**src/rtl/rs_latch_driver_if.sv**
```systemverilog
// ---------------------------------------------------------------------------
// rs_latch_driver_if
//   Bundles the command handshake, the latch drive/sense pins and the
//   result/status signals of rs_latch_driver.
//
//   Handshake: a command transfers on a rising Clk edge where cmd_valid and
//   cmd_ready are both 1. cmd_ready depends on the driver state only, never
//   on cmd_valid. Commands offered while cmd_ready is 0 are not queued; the
//   source must keep cmd_valid and cmd_op stable until the transfer edge.
//
//   slave  : the driver block (consumes commands, drives the latch).
//   master : the command source plus latch (drives commands and latch_q).
//
//   Signals
//     cmd_valid, cmd_op[1:0]   command strobe and opcode (00 hold, 01 set,
//                              10 reset, 11 illegal)
//     cmd_ready                driver idle
//     latch_clk/r/s            gate enable and R/S inputs of the latch
//     latch_q                  latch output, asynchronous to Clk
//     done, match, q_sampled   completion pulse, compare result, sampled Q
//     illegal                  pulse for a rejected op 11
//     err_count[CNT_W-1:0]     saturating mismatch count
//     state_dbg[2:0]           current FSM state, for debug and checkers
// ---------------------------------------------------------------------------
interface rs_latch_driver_if #(
    parameter int CNT_W = 8
) ();
    logic             cmd_valid;
    logic             cmd_ready;
    logic [1:0]       cmd_op;
    logic             latch_clk;
    logic             latch_r;
    logic             latch_s;
    logic             latch_q;
    logic             done;
    logic             match;
    logic             q_sampled;
    logic             illegal;
    logic [CNT_W-1:0] err_count;
    logic [2:0]       state_dbg;

    modport slave (
        input  cmd_valid,
        input  cmd_op,
        input  latch_q,
        output cmd_ready,
        output latch_clk,
        output latch_r,
        output latch_s,
        output done,
        output match,
        output q_sampled,
        output illegal,
        output err_count,
        output state_dbg
    );

    modport master (
        output cmd_valid,
        output cmd_op,
        output latch_q,
        input  cmd_ready,
        input  latch_clk,
        input  latch_r,
        input  latch_s,
        input  done,
        input  match,
        input  q_sampled,
        input  illegal,
        input  err_count,
        input  state_dbg
    );
endinterface

```
**src/rtl/rs_latch_driver.sv**
```systemverilog
// ---------------------------------------------------------------------------
// rs_latch_driver
//   Initiator for a gated RS latch. Accepts hold/set/reset commands, drives
//   R/S and the gate enable with fixed setup, pulse and hold timing, waits
//   for the latch output to settle through a 2-flop synchronizer, samples Q
//   and compares it with the expected latch state. Mismatches are counted in
//   a saturating counter.
//
//   Timeline (accept edge ends cycle 0):
//     cycle 1                    SETUP   R/S driven, gate low
//     cycles 2 .. PULSE_W+1      DRIVE   gate high
//     cycle PULSE_W+2            HOLD    gate low, R/S still held
//     next SETTLE+2 cycles       SETTLE  R = S = 0, synchronizer catches up
//     cycle PULSE_W+SETTLE+5     SAMPLE  done, match, q_sampled valid
//
//   Ports
//     Clk     system clock, rising edge
//     Resetn  asynchronous active-low reset
//     bus     rs_latch_driver_if.slave (command, latch pins, status)
// ---------------------------------------------------------------------------
module rs_latch_driver #(
    parameter int PULSE_W = 4,
    parameter int SETTLE  = 2,
    parameter int CNT_W   = 8
) (
    input  logic             Clk,
    input  logic             Resetn,
    rs_latch_driver_if.slave bus
);

    localparam int CW = $clog2(PULSE_W + SETTLE + 3);

    typedef enum logic [2:0] {
        ST_IDLE   = 3'd0,
        ST_SETUP  = 3'd1,
        ST_DRIVE  = 3'd2,
        ST_HOLD   = 3'd3,
        ST_SETTLE = 3'd4,
        ST_SAMPLE = 3'd5
    } state_t;

    state_t           state_q,       state_d;
    logic [CW-1:0]    cnt_q,         cnt_d;
    logic [1:0]       op_q,          op_d;
    logic             latch_clk_q,   latch_clk_d;
    logic             latch_r_q,     latch_r_d;
    logic             latch_s_q,     latch_s_d;
    logic             done_q,        done_d;
    logic             match_q,       match_d;
    logic             q_sampled_q,   q_sampled_d;
    logic             illegal_q,     illegal_d;
    logic [CNT_W-1:0] err_q,         err_d;
    logic             exp_q,         exp_d;
    logic             exp_valid_q,   exp_valid_d;
    logic             sync1_q,       sync1_d;
    logic             sync2_q,       sync2_d;

    logic expected;
    logic skip_cmp;
    logic accept;

    assign accept = bus.cmd_valid && (state_q == ST_IDLE);

    always_comb begin
        state_d     = state_q;
        cnt_d       = cnt_q;
        op_d        = op_q;
        latch_clk_d = latch_clk_q;
        latch_r_d   = latch_r_q;
        latch_s_d   = latch_s_q;
        done_d      = 1'b0;
        match_d     = match_q;
        q_sampled_d = q_sampled_q;
        illegal_d   = 1'b0;
        err_d       = err_q;
        exp_d       = exp_q;
        exp_valid_d = exp_valid_q;
        sync1_d     = bus.latch_q;
        sync2_d     = sync1_q;

        // Expected latch state for the command in flight; a hold keeps
        // whatever the last set/reset established.
        expected = (op_q == 2'b01) ? 1'b1 :
                   (op_q == 2'b10) ? 1'b0 : exp_q;
        // A hold before any set/reset has nothing to compare against.
        skip_cmp = (op_q == 2'b00) && !exp_valid_q;

        case (state_q)
            ST_IDLE: begin
                if (accept) begin
                    if (bus.cmd_op == 2'b11) begin
                        illegal_d = 1'b1;
                    end else begin
                        op_d      = bus.cmd_op;
                        latch_r_d = bus.cmd_op[1];
                        latch_s_d = bus.cmd_op[0];
                        state_d   = ST_SETUP;
                    end
                end
            end
            ST_SETUP: begin
                latch_clk_d = 1'b1;
                cnt_d       = CW'(PULSE_W - 1);
                state_d     = ST_DRIVE;
            end
            ST_DRIVE: begin
                if (cnt_q == '0) begin
                    latch_clk_d = 1'b0;
                    state_d     = ST_HOLD;
                end else begin
                    cnt_d = cnt_q - 1'b1;
                end
            end
            ST_HOLD: begin
                latch_r_d = 1'b0;
                latch_s_d = 1'b0;
                cnt_d     = CW'(SETTLE + 1);
                state_d   = ST_SETTLE;
            end
            ST_SETTLE: begin
                if (cnt_q == '0) begin
                    // Results are registered on entry so they are visible
                    // during the SAMPLE cycle together with done.
                    state_d     = ST_SAMPLE;
                    done_d      = 1'b1;
                    q_sampled_d = sync2_q;
                    if (skip_cmp) begin
                        match_d = 1'b1;
                    end else begin
                        match_d = (sync2_q == expected);
                        if ((sync2_q != expected) && (err_q != '1)) begin
                            err_d = err_q + 1'b1;
                        end
                    end
                    if (op_q != 2'b00) begin
                        exp_d       = expected;
                        exp_valid_d = 1'b1;
                    end
                end else begin
                    cnt_d = cnt_q - 1'b1;
                end
            end
            ST_SAMPLE: begin
                state_d = ST_IDLE;
            end
            default: begin
                state_d     = ST_IDLE;
                latch_clk_d = 1'b0;
                latch_r_d   = 1'b0;
                latch_s_d   = 1'b0;
            end
        endcase
    end

    always_ff @(posedge Clk or negedge Resetn) begin
        if (!Resetn) begin
            state_q     <= ST_IDLE;
            cnt_q       <= '0;
            op_q        <= 2'b00;
            latch_clk_q <= 1'b0;
            latch_r_q   <= 1'b0;
            latch_s_q   <= 1'b0;
            done_q      <= 1'b0;
            match_q     <= 1'b0;
            q_sampled_q <= 1'b0;
            illegal_q   <= 1'b0;
            err_q       <= '0;
            exp_q       <= 1'b0;
            exp_valid_q <= 1'b0;
            sync1_q     <= 1'b0;
            sync2_q     <= 1'b0;
        end else begin
            state_q     <= state_d;
            cnt_q       <= cnt_d;
            op_q        <= op_d;
            latch_clk_q <= latch_clk_d;
            latch_r_q   <= latch_r_d;
            latch_s_q   <= latch_s_d;
            done_q      <= done_d;
            match_q     <= match_d;
            q_sampled_q <= q_sampled_d;
            illegal_q   <= illegal_d;
            err_q       <= err_d;
            exp_q       <= exp_d;
            exp_valid_q <= exp_valid_d;
            sync1_q     <= sync1_d;
            sync2_q     <= sync2_d;
        end
    end

    assign bus.cmd_ready = (state_q == ST_IDLE);
    assign bus.latch_clk = latch_clk_q;
    assign bus.latch_r   = latch_r_q;
    assign bus.latch_s   = latch_s_q;
    assign bus.done      = done_q;
    assign bus.match     = match_q;
    assign bus.q_sampled = q_sampled_q;
    assign bus.illegal   = illegal_q;
    assign bus.err_count = err_q;
    assign bus.state_dbg = state_q;

endmodule

```
**src/flat_wrapper.sv**
```systemverilog
// flat-port wrapper written by rule: the top's interface ports become plain ports
module rs_latch_driver_flat 
#(
    parameter int PULSE_W = 4,
    parameter int SETTLE  = 2,
    parameter int CNT_W   = 8
)
  (Clk, Resetn, bus_cmd_valid, bus_cmd_op, bus_latch_q, bus_cmd_ready, bus_latch_clk, bus_latch_r, bus_latch_s, bus_done, bus_match, bus_q_sampled, bus_illegal, bus_err_count, bus_state_dbg);
  rs_latch_driver_if #(.CNT_W(CNT_W)) bus_i ();
  input  logic Clk;
  input  logic Resetn;
  input wire logic [$bits(bus_i.cmd_valid)-1:0] bus_cmd_valid;
  input wire logic [$bits(bus_i.cmd_op)-1:0] bus_cmd_op;
  input wire logic [$bits(bus_i.latch_q)-1:0] bus_latch_q;
  output wire logic [$bits(bus_i.cmd_ready)-1:0] bus_cmd_ready;
  output wire logic [$bits(bus_i.latch_clk)-1:0] bus_latch_clk;
  output wire logic [$bits(bus_i.latch_r)-1:0] bus_latch_r;
  output wire logic [$bits(bus_i.latch_s)-1:0] bus_latch_s;
  output wire logic [$bits(bus_i.done)-1:0] bus_done;
  output wire logic [$bits(bus_i.match)-1:0] bus_match;
  output wire logic [$bits(bus_i.q_sampled)-1:0] bus_q_sampled;
  output wire logic [$bits(bus_i.illegal)-1:0] bus_illegal;
  output wire logic [$bits(bus_i.err_count)-1:0] bus_err_count;
  output wire logic [$bits(bus_i.state_dbg)-1:0] bus_state_dbg;
  assign bus_i.cmd_valid = bus_cmd_valid;
  assign bus_i.cmd_op = bus_cmd_op;
  assign bus_i.latch_q = bus_latch_q;
  assign bus_cmd_ready = bus_i.cmd_ready;
  assign bus_latch_clk = bus_i.latch_clk;
  assign bus_latch_r = bus_i.latch_r;
  assign bus_latch_s = bus_i.latch_s;
  assign bus_done = bus_i.done;
  assign bus_match = bus_i.match;
  assign bus_q_sampled = bus_i.q_sampled;
  assign bus_illegal = bus_i.illegal;
  assign bus_err_count = bus_i.err_count;
  assign bus_state_dbg = bus_i.state_dbg;
  rs_latch_driver #(.PULSE_W(PULSE_W), .SETTLE(SETTLE), .CNT_W(CNT_W)) u_core (.Clk(Clk), .Resetn(Resetn), .bus(bus_i));
endmodule
```
**config.mk**
```make
export PLATFORM = ihp-sg13g2
export DESIGN_NAME = rs_latch_driver_flat
export DESIGN_NICKNAME = d
export VERILOG_FILES = /design/src/rtl/rs_latch_driver_if.sv /design/src/rtl/rs_latch_driver.sv /design/src/flat_wrapper.sv
export SDC_FILE = /design/constraint.sdc
export NUM_CORES = 1
export LEC_CHECK = 0
export ABC_AREA = 1
export BUFFER_PORTS_ARGS = -buffer_cell sg13g2_buf_2
export CAP_MARGIN = 5
export CELL_PAD_IN_SITES_DETAIL_PLACEMENT = 0
export CELL_PAD_IN_SITES_GLOBAL_PLACEMENT = 1
export CORE_MARGIN = 22
export CORE_UTILIZATION = 43
export DETAILED_ROUTE_END_ITERATION = 10
export GPL_TIMING_DRIVEN = 1
export PLACE_DENSITY_LB_ADDON = 0.1
export SLEW_MARGIN = 20
export SYNTH_ARGS = -nofsm -noshare
export SYNTH_HDL_FRONTEND = slang
export SYNTH_SLANG_ARGS = --single-unit
```
**constraint.sdc**
```tcl
create_clock -name Clk -period 1.2 [get_ports Clk]
set_input_delay 0 -clock Clk [delete_from_list [all_inputs] [get_ports Clk]]
set_output_delay 0 -clock Clk [all_outputs]
set_load 0.02 [all_outputs]
```
==> impl_summary.md, run 1 <==
STA
The sum of negative setup slack is 0 ps. The final setup skew is slightly above 6 ps. The worst setup slack after layout is between 150 and 200 ps.

The final count of negative-setup-slack endpoints is 0. The clock period minus final worst setup slack is 1040 ps. The maximum clock frequency is 960 MHz. In the finished design, the share of the clock period the worst path needs comes to 0.868. The hold violation total from the final report was 0.

The worst max-slew margin expressed relative to the limit is 0.903. The count of final max-slew check failures is 0. The number of max-fanout violations in the final report is 0.

Setup repair after global routing left no endpoint under its margin. At the pin with the least slew margin, the transition time is 243 ps.

Worst setup path
The worst path arrival time is 1130 ps. The critical path goes through nor2_2 -> nand2_2 -> nor2_2 -> o21ai_1 -> nor2_2 -> nand2_2 -> nand2_1 -> nand2_1. The kind of start point of the critical path is a flop. The largest fanout on the critical path is 7.

The delay contributed by the slowest stage of the critical path is between 200 and 250 ps. The critical path in this run is classified as reg2reg. For the worst setup path, the data required time is 1290 ps.

The most numerous cell type found on the critical path is sg13g2_nor2_2. The type of destination of the critical path is a flop. The cell with the largest stage delay on the worst path is sg13g2_dfrbpq_1.

In this run the register-to-register setup slack is 160 ps.

Global route
The largest net degree at the start of global routing is 9. The number of global-route vias before repair is 1140. After global routing, the most crowded layer is Metal2. The Metal3 usage is 0.0652. For this run, global-route usage on Metal2 was measured as 0.113. The overall overflow remaining after global route is 0. The number of antenna violations at the first check in global routing is 0. The first global-routing pass estimated a little under 7000 um of wire. For this run, the total global-route usage over all layers was measured as 0.0429. The Metal4 routing resource usage after global routing is 0.

Logic synthesis
The count of warnings emitted by yosys is 1. The number of distinct library cells after synthesis is 22. The share of the Yosys chip area taken by registers is 0.558. In the post-synthesis netlist, the biggest area contributors are sg13g2_dfrbpq_1 (56%), sg13g2_nand2_1 (12%), sg13g2_inv_1 (5.5%). The synthesized instance count is 161. In this run the mean area of a mapped cell was 15.3 um^2.

The fraction of synthesized cell area taken by the top area cell type is 0.558. The combined area of all synthesized cells is 0.00246 mm^2. The most used flip-flop cell after synthesis is sg13g2_dfrbpq_1. sg13g2_dfrbpq_1 takes more of the synthesized area than any other cell. The synthesized net count is 167.

The register bit total from synthesis is 28. In the synthesized netlist, the cells that appear most often are sg13g2_nand2_1 (41), sg13g2_dfrbpq_1 (28), sg13g2_inv_1 (25). In the post-synthesis netlist, the cell with the most instances is sg13g2_nand2_1.

Job
The number of max-capacitance violations reported is 0.

Power
The share of total power dissipated in combinational logic is 0.270. Across the VDD grid, the largest voltage drop is 0.0147 V. The internal portion of total power is 2.05 mW.

The static leakage is 170 nW. Of the total power, the clock network draws 0.119. The part of the power in registers is 0.611. The analysis attributes to net switching a power of 0.789 mW. The power density over cell area is approximately 970 mW/mm^2. Of the total power, the share spent switching nets is 0.278.

Die
For this configuration, the core starts out at a cell density of 0.454. The floorplan has 19 rows. Tap insertion was completed with 0 tapcells.

The region available for standard cell placement spans 0.00541 mm^2. The horizontal extent of the die is 120 um. Pin placement for this block handled 25 I/O pins. The floorplan step defined a die boundary enclosing 0.0143 mm^2. The die is 120 um tall.

Routing
The post-detailed-routing wire length is 4130 um. The number of DRC markers after the initial detailed-route iteration is 32. The number of design rule violations left after detail routing is 0. The number of vias in the routed layout is between 1000 and 1500.

Once detail routing completed, the nets flagged for antenna violations numbered 0. Dividing the detail-routed wire length by the instance count gives 20.0 um. The first detailed-routing pass ran for 4 iterations. The routed via count divided by cell count is 5.27.

Layout
Fill cells in the final layout number about 310. The final standard cell utilization of the core is 0.539. At the end of the flow, the number of nets in the layout was ~210.

The number of antenna diodes in the final layout is 0. Excluding fillers, the count of instances in the completed layout stands at 206. The fraction of final layout cells sized beyond drive strength 1 is 0.189. The area growth from synthesis to layout is 18.7%.

Clock tree
The TritonCTS clock tree is built. The clock reaches the later pin of the worst-skew pair after 200 ps. The clock transition at the registers of the reported paths is ~50 ps. The clock buffer count from CTS is 5. Counting along the longest clock path gives a buffer depth of 2. The TritonCTS sink count is 28. In this run the clock root is driven by a sg13g2_buf_4. The number of H-tree branching levels is 2.

Placed design
The number of buffers inserted by port buffering is 24. Including well taps, the total number of placed cells is 195. The congestion estimate from routability-driven global placement came to 0.490. The pre-CTS setup slack is 117 ps. The final HPWL from detailed placement is 3260 um.

Outcome
The flow ran to the end, and the final reports show no timing, DRC or antenna violations.

Worst hold path
The classification of the worst-slack hold path is in2async.
[per-layer routing]
metal | vias up | wire length (um)
Metal5 | - | 0
Metal4 | 0 | 13
Metal3 | 7 | 1720
Metal2 | 461 | 2400
Metal1 | 618 | -
[power groups by stage]
stage / combinational (mW) / clock (mW) / sequential (mW)
2_1_floorplan: 0.412 / 0 / 1.81
3_3_place_gp: 0.758 / 0 / 1.74
3_5_place_dp: 0.766 / 0 / 1.74
4_1_cts: 0.778 / 0.351 / 1.73
5_1_grt: 0.866 / 0.378 / 1.76
6_report: 0.765 / 0.338 / 1.73
[repair_timing]
item | CTS | global route
hold endpoints to repair | 5 | 0
resized for setup | 0 | 2
setup buffers | 0 | 1
endpoints found under the setup margin | 0 | 7
hold buffers | 5 | 0
[placed cells by master (no fill, tap or decap), types with 2 or more instances in the layout]
master / instances
sg13g2_inv_1: 25
sg13g2_nand3_1: 11
sg13g2_buf_1: 12
sg13g2_nor2_1: 14
sg13g2_dfrbpq_1: 28
sg13g2_nor2_2: 4
sg13g2_buf_4: 5
sg13g2_buf_2: 24
sg13g2_a21oi_1: 7
sg13g2_nand2_2: 3
sg13g2_o21ai_1: 10
sg13g2_nor3_1: 2
sg13g2_xnor2_1: 6
sg13g2_nand2_1: 40
sg13g2_dlygate4sd3_1: 5
[critical path: cells and delay by family, from the launching register on]
| kind | cells | cell delay [ps] |
|---|---|---|
| AO/OA/AOI/OAI | 1 | 70 |
| AND/OR/NAND/NOR | 7 | 650 |
| flip-flops | 1 | 220 |
[kinds of logic (layout without fill, tap and decap cells)]
family                 Yosys count  count (layout)  share of synthesized area
AND/OR/NAND/NOR                 78              78                      0.257
flip-flops                      28              28                      0.558
AO/OA/AOI/OAI                   20              20                     0.0782
XOR/XNOR                         7               7                     0.0413
buffers and inverters           28              73                     0.0657
[through the flow]
stage | power, mW | hold WS (ps) | instance area, um^2
after detailed placement | 2.51 | 92.1 | 2750
final | 2.84 | 169 | 2920
after floorplan | 2.22 | 32.2 | 2460
after CTS | 2.86 | 173 | 2900
after global placement | 2.50 | 93.8 | 2750
after global routing | 3.00 | 173 | 2920
[cell type report]
type                       count  area [um^2]  share of cell area
multi-input combinational    105          933               0.320
inverter                      27          154              0.0529
timing repair buffer          41          386               0.132
clock buffer                   5         72.6              0.0249
sequential                    28         1370               0.470
[state kept, by name, summed over array words and instances (netlist names)]
name	flops
u_core.bus.latch_r	1
u_core.bus.latch_clk	1
u_core.bus.state_dbg	3
u_core.bus.illegal	1
u_core.sync2_q	1
u_core.bus.match	1
u_core.exp_valid_q	1
u_core.sync1_q	1
u_core.op_q	2
u_core.bus.done	1
u_core.bus.err_count	8
u_core.exp_q	1
u_core.bus.latch_s	1
u_core.cnt_q	4
u_core.bus.q_sampled	1
[path summary, 6_finish.rpt]
kind,end,depth (start not counted),startpoint
max reg2reg,u_core.bus.err_count[6],8,u_core.cnt_q[0]
min reg2reg,u_core.sync2_q,0,u_core.sync1_q
min in group Clk,u_core.sync2_q,0,u_core.sync1_q
min,u_core.op_q[0],2,Resetn
max in group asynchronous,u_core.bus.illegal,2,Resetn
max,u_core.bus.err_count[6],8,u_core.cnt_q[0]
Power figures use the tool's default switching activity.
==> inputs of run 2 (changes only) <==
--- a/config.mk
+++ b/config.mk
@@ -12,6 +12,7 @@
 export CELL_PAD_IN_SITES_GLOBAL_PLACEMENT = 1
 export CORE_MARGIN = 22
 export CORE_UTILIZATION = 43
+export CTS_BUF_LIST = sg13g2_buf_16
 export DETAILED_ROUTE_END_ITERATION = 10
 export GPL_TIMING_DRIVEN = 1
 export PLACE_DENSITY_LB_ADDON = 0.1
==> constraint.sdc (replaced) <==
create_clock -name Clk -period 1.1 [get_ports Clk]
set_input_delay 0 -clock Clk [delete_from_list [all_inputs] [get_ports Clk]]
set_output_delay 0 -clock Clk [all_outputs]
set_load 0.02 [all_outputs]
==> impl_summary.md, run 2 (synthesis gave the netlist of run 1 again) <==
Placed design
The final weighted congestion in routability-driven placement is 0.486 (-0.71%). The final HPWL from detailed placement is 3260 um (about the same). The number of buffers inserted by port buffering is 24 (unchanged). The number of cells in the design after placement is 198 (+1.5%).

The pre-CTS setup slack came to 72.1 ps (-44.7 ps).

Outcome
The run finished with clean final reports.

Layout
The most frequent standard cell in the layout excluding fill and tap cells is sg13g2_nand2_1. The top cell types in the final layout, fill and taps aside, are sg13g2_nand2_1 (39), sg13g2_buf_2 (26), sg13g2_dfrbpq_1 (26). The number of fill cells came to 312 (+0.32%). The area of the multi-input gates was 943 um^2 (+1.2%).

The net count of the finished layout is 215 (+0.47%). The fraction of final layout cells sized beyond drive strength 1 is 0.227 (+0.0377). The area growth from synthesis to layout is 25.2%. The number of standard cells in the final layout excluding fillers is 207 (+0.49%).

The number of flip-flops under the largest register name was 8 (unchanged). The antenna diode count was 0 (unchanged). The area used by sequential logic in the layout was 0.00138 mm^2 (+0.26%).

Clock tree
The tree is rooted in a sg13g2_buf_16. The TritonCTS sink count came to 28 (unchanged). The maximum root-to-sink buffer count is 2 (unchanged). The clock transition at the registers of the reported paths is 20 ps (-30 ps). The number of H-tree branching levels was 2 (unchanged). TritonCTS built the clock tree.

The clock buffer count from CTS came to 5 (unchanged). The insertion delay of the later-clocked pin in the worst-skew pair is 140 ps (-60 ps).

Routing
The Metal2 wire length was 2300 um (-4.0%). The number of vias in the routed layout came to 1105 (+1.7%). The post-detailed-routing wire length came to 4110 um (-0.34%).

The number of detailed-route iterations in the first pass is 4 (unchanged). The average wire length per cell after detail routing is 19.9 um (-0.82%). The number of design rule violations left after detail routing is 0 (unchanged). The number of DRC markers after the initial detailed-route iteration is 42 (+31%). The remaining antenna violation count came to 0 (unchanged). The length of routed Metal4 wiring is 17 um (+31%). The routed length on Metal3 is 1790 um (+4.5%). The routed via count divided by cell count is 5.34 (+1.3%).

Power
The post-route total power was 3.72 mW (+31%). The static leakage is 163 nW (-4.2%). The switching power share of the total is 0.257 (-0.0212). The relative contribution of combinational cells to total power is 0.238 (-0.032). The power density over cell area is 1210 mW/mm^2 (+24%). The clock share of power is 0.253 (+0.134).

The switching component of the power is 0.955 mW (+21%). The part of the power in registers is 0.509 (-0.102). The maximum ir drop on the vdd rail is 0.00659 V (-55%). The internal portion of total power was 2.76 mW (+35%).

STA
The slew of the pin with the lowest slew margin is 230 ps (-12.8 ps). The worst max-slew margin expressed relative to the limit is 0.908 (+0.00508). The count of final max-slew check failures is 0 (unchanged).

The worst hold-check slack came to 39.4 ps (-130 ps). The hold violation total from the final report is 0 (unchanged). The number of max-fanout violations in the final report came to 0 (unchanged). The final setup skew is 1.89 ps (-4.29 ps).

The clock period minus final worst setup slack came to 1000 ps (-38.3 ps). The maximum clock frequency was 997 MHz (+3.8%). The worst setup slack after layout is 96.8 ps (-61.7 ps).

The final worst-path cycle share is 0.912 (+0.0441). The final count of negative-setup-slack endpoints is 0 (unchanged).

Global route
The first-pass GRT wire length is 6440 um (-4.4%). The combined global-route utilization of all metal layers is 0.0411 (-0.00189). The number of global-route vias before repair is 1133 (-0.61%).

The number of antenna violations at the first check in global routing is 0 (unchanged). The largest net degree at the start of global routing is 9 (unchanged). The overall overflow remaining after global route is 0 (unchanged).

Worst setup path
The critical path is of the reg2reg type. The largest fanout on the critical path is 6 (-1). The required time of the critical path is 1120 ps (-170 ps). The type of destination of the critical path is a flop. The kind of start point of the critical path is a flop.

The worst path arrival time is 1030 ps (-100 ps).

Job
The number of max-capacitance violations reported is 0 (unchanged).

Die
The die height is 120 um (unchanged). The core region area was 0.00541 mm^2 (unchanged). The number of core rows came to 19 (unchanged). The initial core utilization is 0.454 (unchanged).

The horizontal extent of the die is 120 um (unchanged). The number of placed I/O pins is 25 (unchanged). The floorplan die area was 0.0143 mm^2 (unchanged). The well-tap cell count was 0 (unchanged).

Worst hold path
In this run the worst hold path is classified as in2reg.
[run 2: changes by cell type in the layout (fill, tap and decap cells not counted), sizes merged]
cell	before	now
buf	41	46
dlygate4sd3	5	1
[run 2: final timing paths]
kind	startpoint	end	slack, ps	cells after the start
setup / recovery	u_core.bus.state_dbg[0]	u_core.cnt_q[2]	100	7
hold / removal	bus_cmd_op[1]	u_core.bus.illegal	40	3
setup reg to reg	u_core.bus.state_dbg[0]	u_core.cnt_q[2]	100	7
hold reg to reg	u_core.sync1_q	u_core.sync2_q	190	0
max in group asynchronous	Resetn	u_core.bus.state_dbg[1]	710	2
min in group asynchronous	Resetn	u_core.bus.err_count[1]	90	1
[run 2: final cells by class]
class	count	share of cell area
Inverter	27	0.0501
Multi-Input combinational cell	105	0.307
Sequential cell	28	0.447
Clock buffer	5	0.0737
Timing Repair Buffer	42	0.123
[run 2: metrics by stage]
stage               area, um^2  utilization  setup TNS, ps
floorplan                 2460            -              0
global placement          2770        0.512              0
detailed placement        2770        0.512              0
CTS                       3010        0.557              0
global route              3080        0.569          -3.53
finish                    3080        0.569              0
[run 2: critical path, cell delays in order (launching register included)]
cell and delay, ps:
sg13g2_dfrbpq_2 210, sg13g2_inv_2 40, sg13g2_nand3_1 120, sg13g2_buf_2 120, sg13g2_nand2_1 60, sg13g2_nand3_1 150, sg13g2_xnor2_1 100, sg13g2_and2_1 90
[run 2: layer usage]
metal,part of all wire,global-route usage
Metal2,0.56,0.105
Metal3,0.44,0.0645
Metal4,0.0041,0
Metal5,0,0
[run 2: timing repair]
action,CTS,global route
endpoints found under the setup margin,0,12
gates resized for setup,0,11
hold buffers,1,0
hold endpoints to repair,1,0
setup buffers,0,3
[run 2: power by group through the flow]
| stage | registers [mW] | logic, mW | clock network [mW] |
|---|---|---|---|
| after floorplan | 1.97 | 0.450 | 0 |
| after global placement | 1.88 | 0.856 | 0 |
| after detailed placement | 1.88 | 0.870 | 0 |
| after CTS | 1.88 | 0.872 | 0.956 |
| after global routing | 1.91 | 0.997 | 0.987 |
| final | 1.89 | 0.886 | 0.940 |
==> inputs of run 3 (changes only) <==
==> constraint.sdc (replaced) <==
create_clock -name Clk -period 1.11 [get_ports Clk]
set_input_delay 0 -clock Clk [delete_from_list [all_inputs] [get_ports Clk]]
set_output_delay 0 -clock Clk [all_outputs]
set_load 0.02 [all_outputs]
==> impl_summary.md, run 3 (synthesis gave the netlist of run 1 again) <==
Worst setup path
For this design, the slowest cell found on the critical path is sg13g2_dfrbpq_1. The delay contributed by the slowest stage of the critical path is 220 ps (about the same). The most numerous cell type found on the critical path is sg13g2_nor2_1. The worst setup path is captured at a flop.

The largest fanout on the critical path is 6 (unchanged). The internal reg-to-reg setup slack came to 90 ps (about the same). The family with the most delay on the worst path is simple AND/OR/NAND/NOR gates.

The launch point of the worst reg-to-reg path is u_core.bus.state_dbg[0]. Traced cell by cell, the critical path runs through nor2_1 -> inv_1 -> nor2_1 -> nand2_1 -> nor2_1 -> inv_1 -> o21ai_1. The sum of buffers and inverters on the critical path is 2 (unchanged). The type of the worst setup path is reg2reg. The worst path arrival time is 1030 ps (about the same). The path depth of the worst reg2reg path was 7 (unchanged). The critical path depth is 7 (unchanged). The worst register-to-register path ends at u_core.bus.latch_s. The required time of the critical path is 1120 ps (about the same). STA classifies the critical path startpoint as a flop.

Routing
The number of DRC markers after the initial detailed-route iteration is 34 (-19%). The number of design rule violations left after detail routing is 0 (unchanged). The remaining antenna violation count was 0 (unchanged).

The average wire length per cell after detail routing was 19.9 um (about the same). The routed via count divided by cell count is 5.24 (-1.8%). The post-detailed-routing wire length is 4110 um (about the same).

The routed length on Metal3 is 1740 um (-2.7%). The number of detailed-route iterations in the first pass came to 4 (unchanged). The length of routed Metal4 wiring is 19 um (+12%).

The Metal2 wire length is 2350 um (+1.8%). The number of vias in the routed layout is 1085 (-1.8%).

Worst hold path
The number of cells on the worst hold path is 3 (unchanged). The path class of the tightest hold or removal check is in2reg. The path with the worst hold slack has its endpoint at u_core.bus.illegal. In this run the most critical hold path is launched from bus_cmd_op[1].

Layout
The fraction of final layout cells sized beyond drive strength 1 is 0.188 (-0.0386). In the layout the commonest cells are sg13g2_nand2_1 (41), sg13g2_dfrbpq_1 (28), sg13g2_inv_1 (25), sg13g2_buf_2 (25). The final standard cell utilization of the core is 0.564 (-0.00436).

The number of flip-flops under the largest register name is 8 (unchanged). The antenna diode count is 0 (unchanged). The area growth from synthesis to layout is 24.2%. The library cell used most frequently in the layout, excluding fill and tap cells, is sg13g2_nand2_1. The net count of the finished layout came to 215 (unchanged). The number of fill cells is 315 (+0.96%).

STA
The clock period minus final worst setup slack is 1020 ps (+18.4 ps). The hold violation total from the final report was 0 (unchanged). The number of max-fanout violations in the final report is 0 (unchanged). The maximum clock frequency was 979 MHz (-1.8%).

The final worst-path cycle share is 0.920 (+0.00837). The worst max-slew margin expressed relative to the limit is 0.906 (-0.00245). The slew of the pin with the lowest slew margin is 236 ps (+6.15 ps). The worst hold-check slack is 52.6 ps (+13.2 ps).

Setup repair after global routing left no endpoint under its margin. The final setup skew is 2.10 ps (+0.211 ps). The count of final max-slew check failures is 0 (unchanged). The sum of negative setup slack is 0 ps (unchanged).

The final count of negative-setup-slack endpoints was 0 (unchanged).

Placed design
The final weighted congestion in routability-driven placement was 0.486 (about the same). The final HPWL from detailed placement is 3260 um (+0.16%). The number of buffers inserted by port buffering is 24 (unchanged).

Global route
The largest net degree at the start of global routing is 9 (unchanged). The first-pass GRT wire length is 6530 um (+1.3%). The number of global-route vias before repair came to 1122 (-0.97%). The overall overflow remaining after global route is 0 (unchanged).

The number of antenna violations at the first check in global routing is 0 (unchanged). The combined global-route utilization of all metal layers is 0.0418 (+0.000725).

Die
The number of placed I/O pins is 25 (unchanged). The well-tap cell count was 0 (unchanged). The number of core rows is 19 (unchanged). The horizontal extent of the die came to 120 um (unchanged). The die height is 120 um (unchanged).

The core region area is 0.00541 mm^2 (unchanged). The initial core utilization is 0.454 (unchanged). The floorplan die area was 0.0143 mm^2 (unchanged).

Outcome
The run finished with clean final reports.

Clock tree
TritonCTS built the clock tree. The clock transition at the registers of the reported paths came to 20 ps (about the same). The insertion delay of the later-clocked pin in the worst-skew pair is 130 ps (about the same). The maximum root-to-sink buffer count is 2 (unchanged). The TritonCTS sink count is 28 (unchanged). The root buffer cell chosen for the clock tree is sg13g2_buf_16. The number of H-tree branching levels came to 2 (unchanged).

The clock buffer count from CTS is 5 (unchanged).

Power
The maximum ir drop on the vdd rail is 0.0154 V (+130%). The static leakage is 162 nW (-0.15%). The power density over cell area is 1190 mW/mm^2 (-1.6%).

Job
The number of max-capacitance violations reported is 0 (unchanged).
==> run 3: cell types whose count changed in the layout (fill, tap and decap cells not counted) <==
cell / delta
sg13g2_nor2_1: +3
sg13g2_nand2_2: -2
sg13g2_buf_2: -1
sg13g2_buf_1: +1
sg13g2_nor2_2: -3
sg13g2_nand2_1: +2
sg13g2_dfrbpq_2: -2
sg13g2_dfrbpq_1: +2
==> run 3: repair_timing <==
| item | 4_1_cts | 5_1_grt |
|---|---|---|
| hold endpoints to repair | 1 | 0 |
| setup endpoints to repair | 0 | 8 |
| setup buffers | 0 | 3 |
| gates resized for setup | 0 | 2 |
| hold buffers | 1 | 0 |
==> run 3: per-layer routing <==
| metal | vias to the layer above | GRT usage | share of wire |
|---|---|---|---|
| Metal2 | 461 | 0.108 | 0.57 |
| Metal5 | - | 0 | 0 |
| Metal1 | 618 | - | - |
| Metal4 | 0 | 0 | 0.0046 |
| Metal3 | 6 | 0.0647 | 0.42 |
==> run 3: stage by stage <==
| step | setup WS, ps | area, um^2 | power (mW) | cells |
|---|---|---|---|---|
| after floorplan | 34.3 | 2460 | 2.40 | 161 |
| after global placement | 65.8 | 2770 | 2.71 | 198 |
| after detailed placement | 49.3 | 2770 | 2.73 | 198 |
| after CTS | 38.8 | 3010 | 3.67 | 204 |
| after global routing | 3.10 | 3050 | 3.82 | 207 |
| final | 88.4 | 3050 | 3.63 | 207 |
==> run 3: cell type report <==
class / count / area (um^2) / share of cell area
inverter: 27 / 154 / 0.0505
multi-input combinational: 105 / 925 / 0.303
sequential: 28 / 1370 / 0.449
clock buffer: 5 / 227 / 0.0743
timing repair buffer: 42 / 376 / 0.123
==> run 3: power by group <==
part           switching [mW]  total [mW]  internal (mW)
Sequential              0.116        1.85           1.73
Clock                   0.267       0.923          0.656
Combinational           0.529       0.859          0.330
Total                   0.913        3.63           2.72
==> run 3: how the worst max path moves through the flow <==
stage                            startpoint                      end  slack, ps
floorplan           u_core.bus.state_dbg[0]       u_core.bus.latch_r         30
global placement            u_core.cnt_q[2]  u_core.bus.err_count[4]         70
detailed placement          u_core.cnt_q[2]  u_core.bus.err_count[5]         50
CTS                         u_core.cnt_q[2]  u_core.bus.err_count[5]         40
global route        u_core.bus.state_dbg[0]       u_core.bus.latch_s          3
finish              u_core.bus.state_dbg[0]       u_core.bus.latch_s         90
==> run 3: worst min-delay path, cell delays in order <==
cell            delay [ps]
sg13g2_buf_2            60
sg13g2_nand2_1          50
sg13g2_nor2_1           40
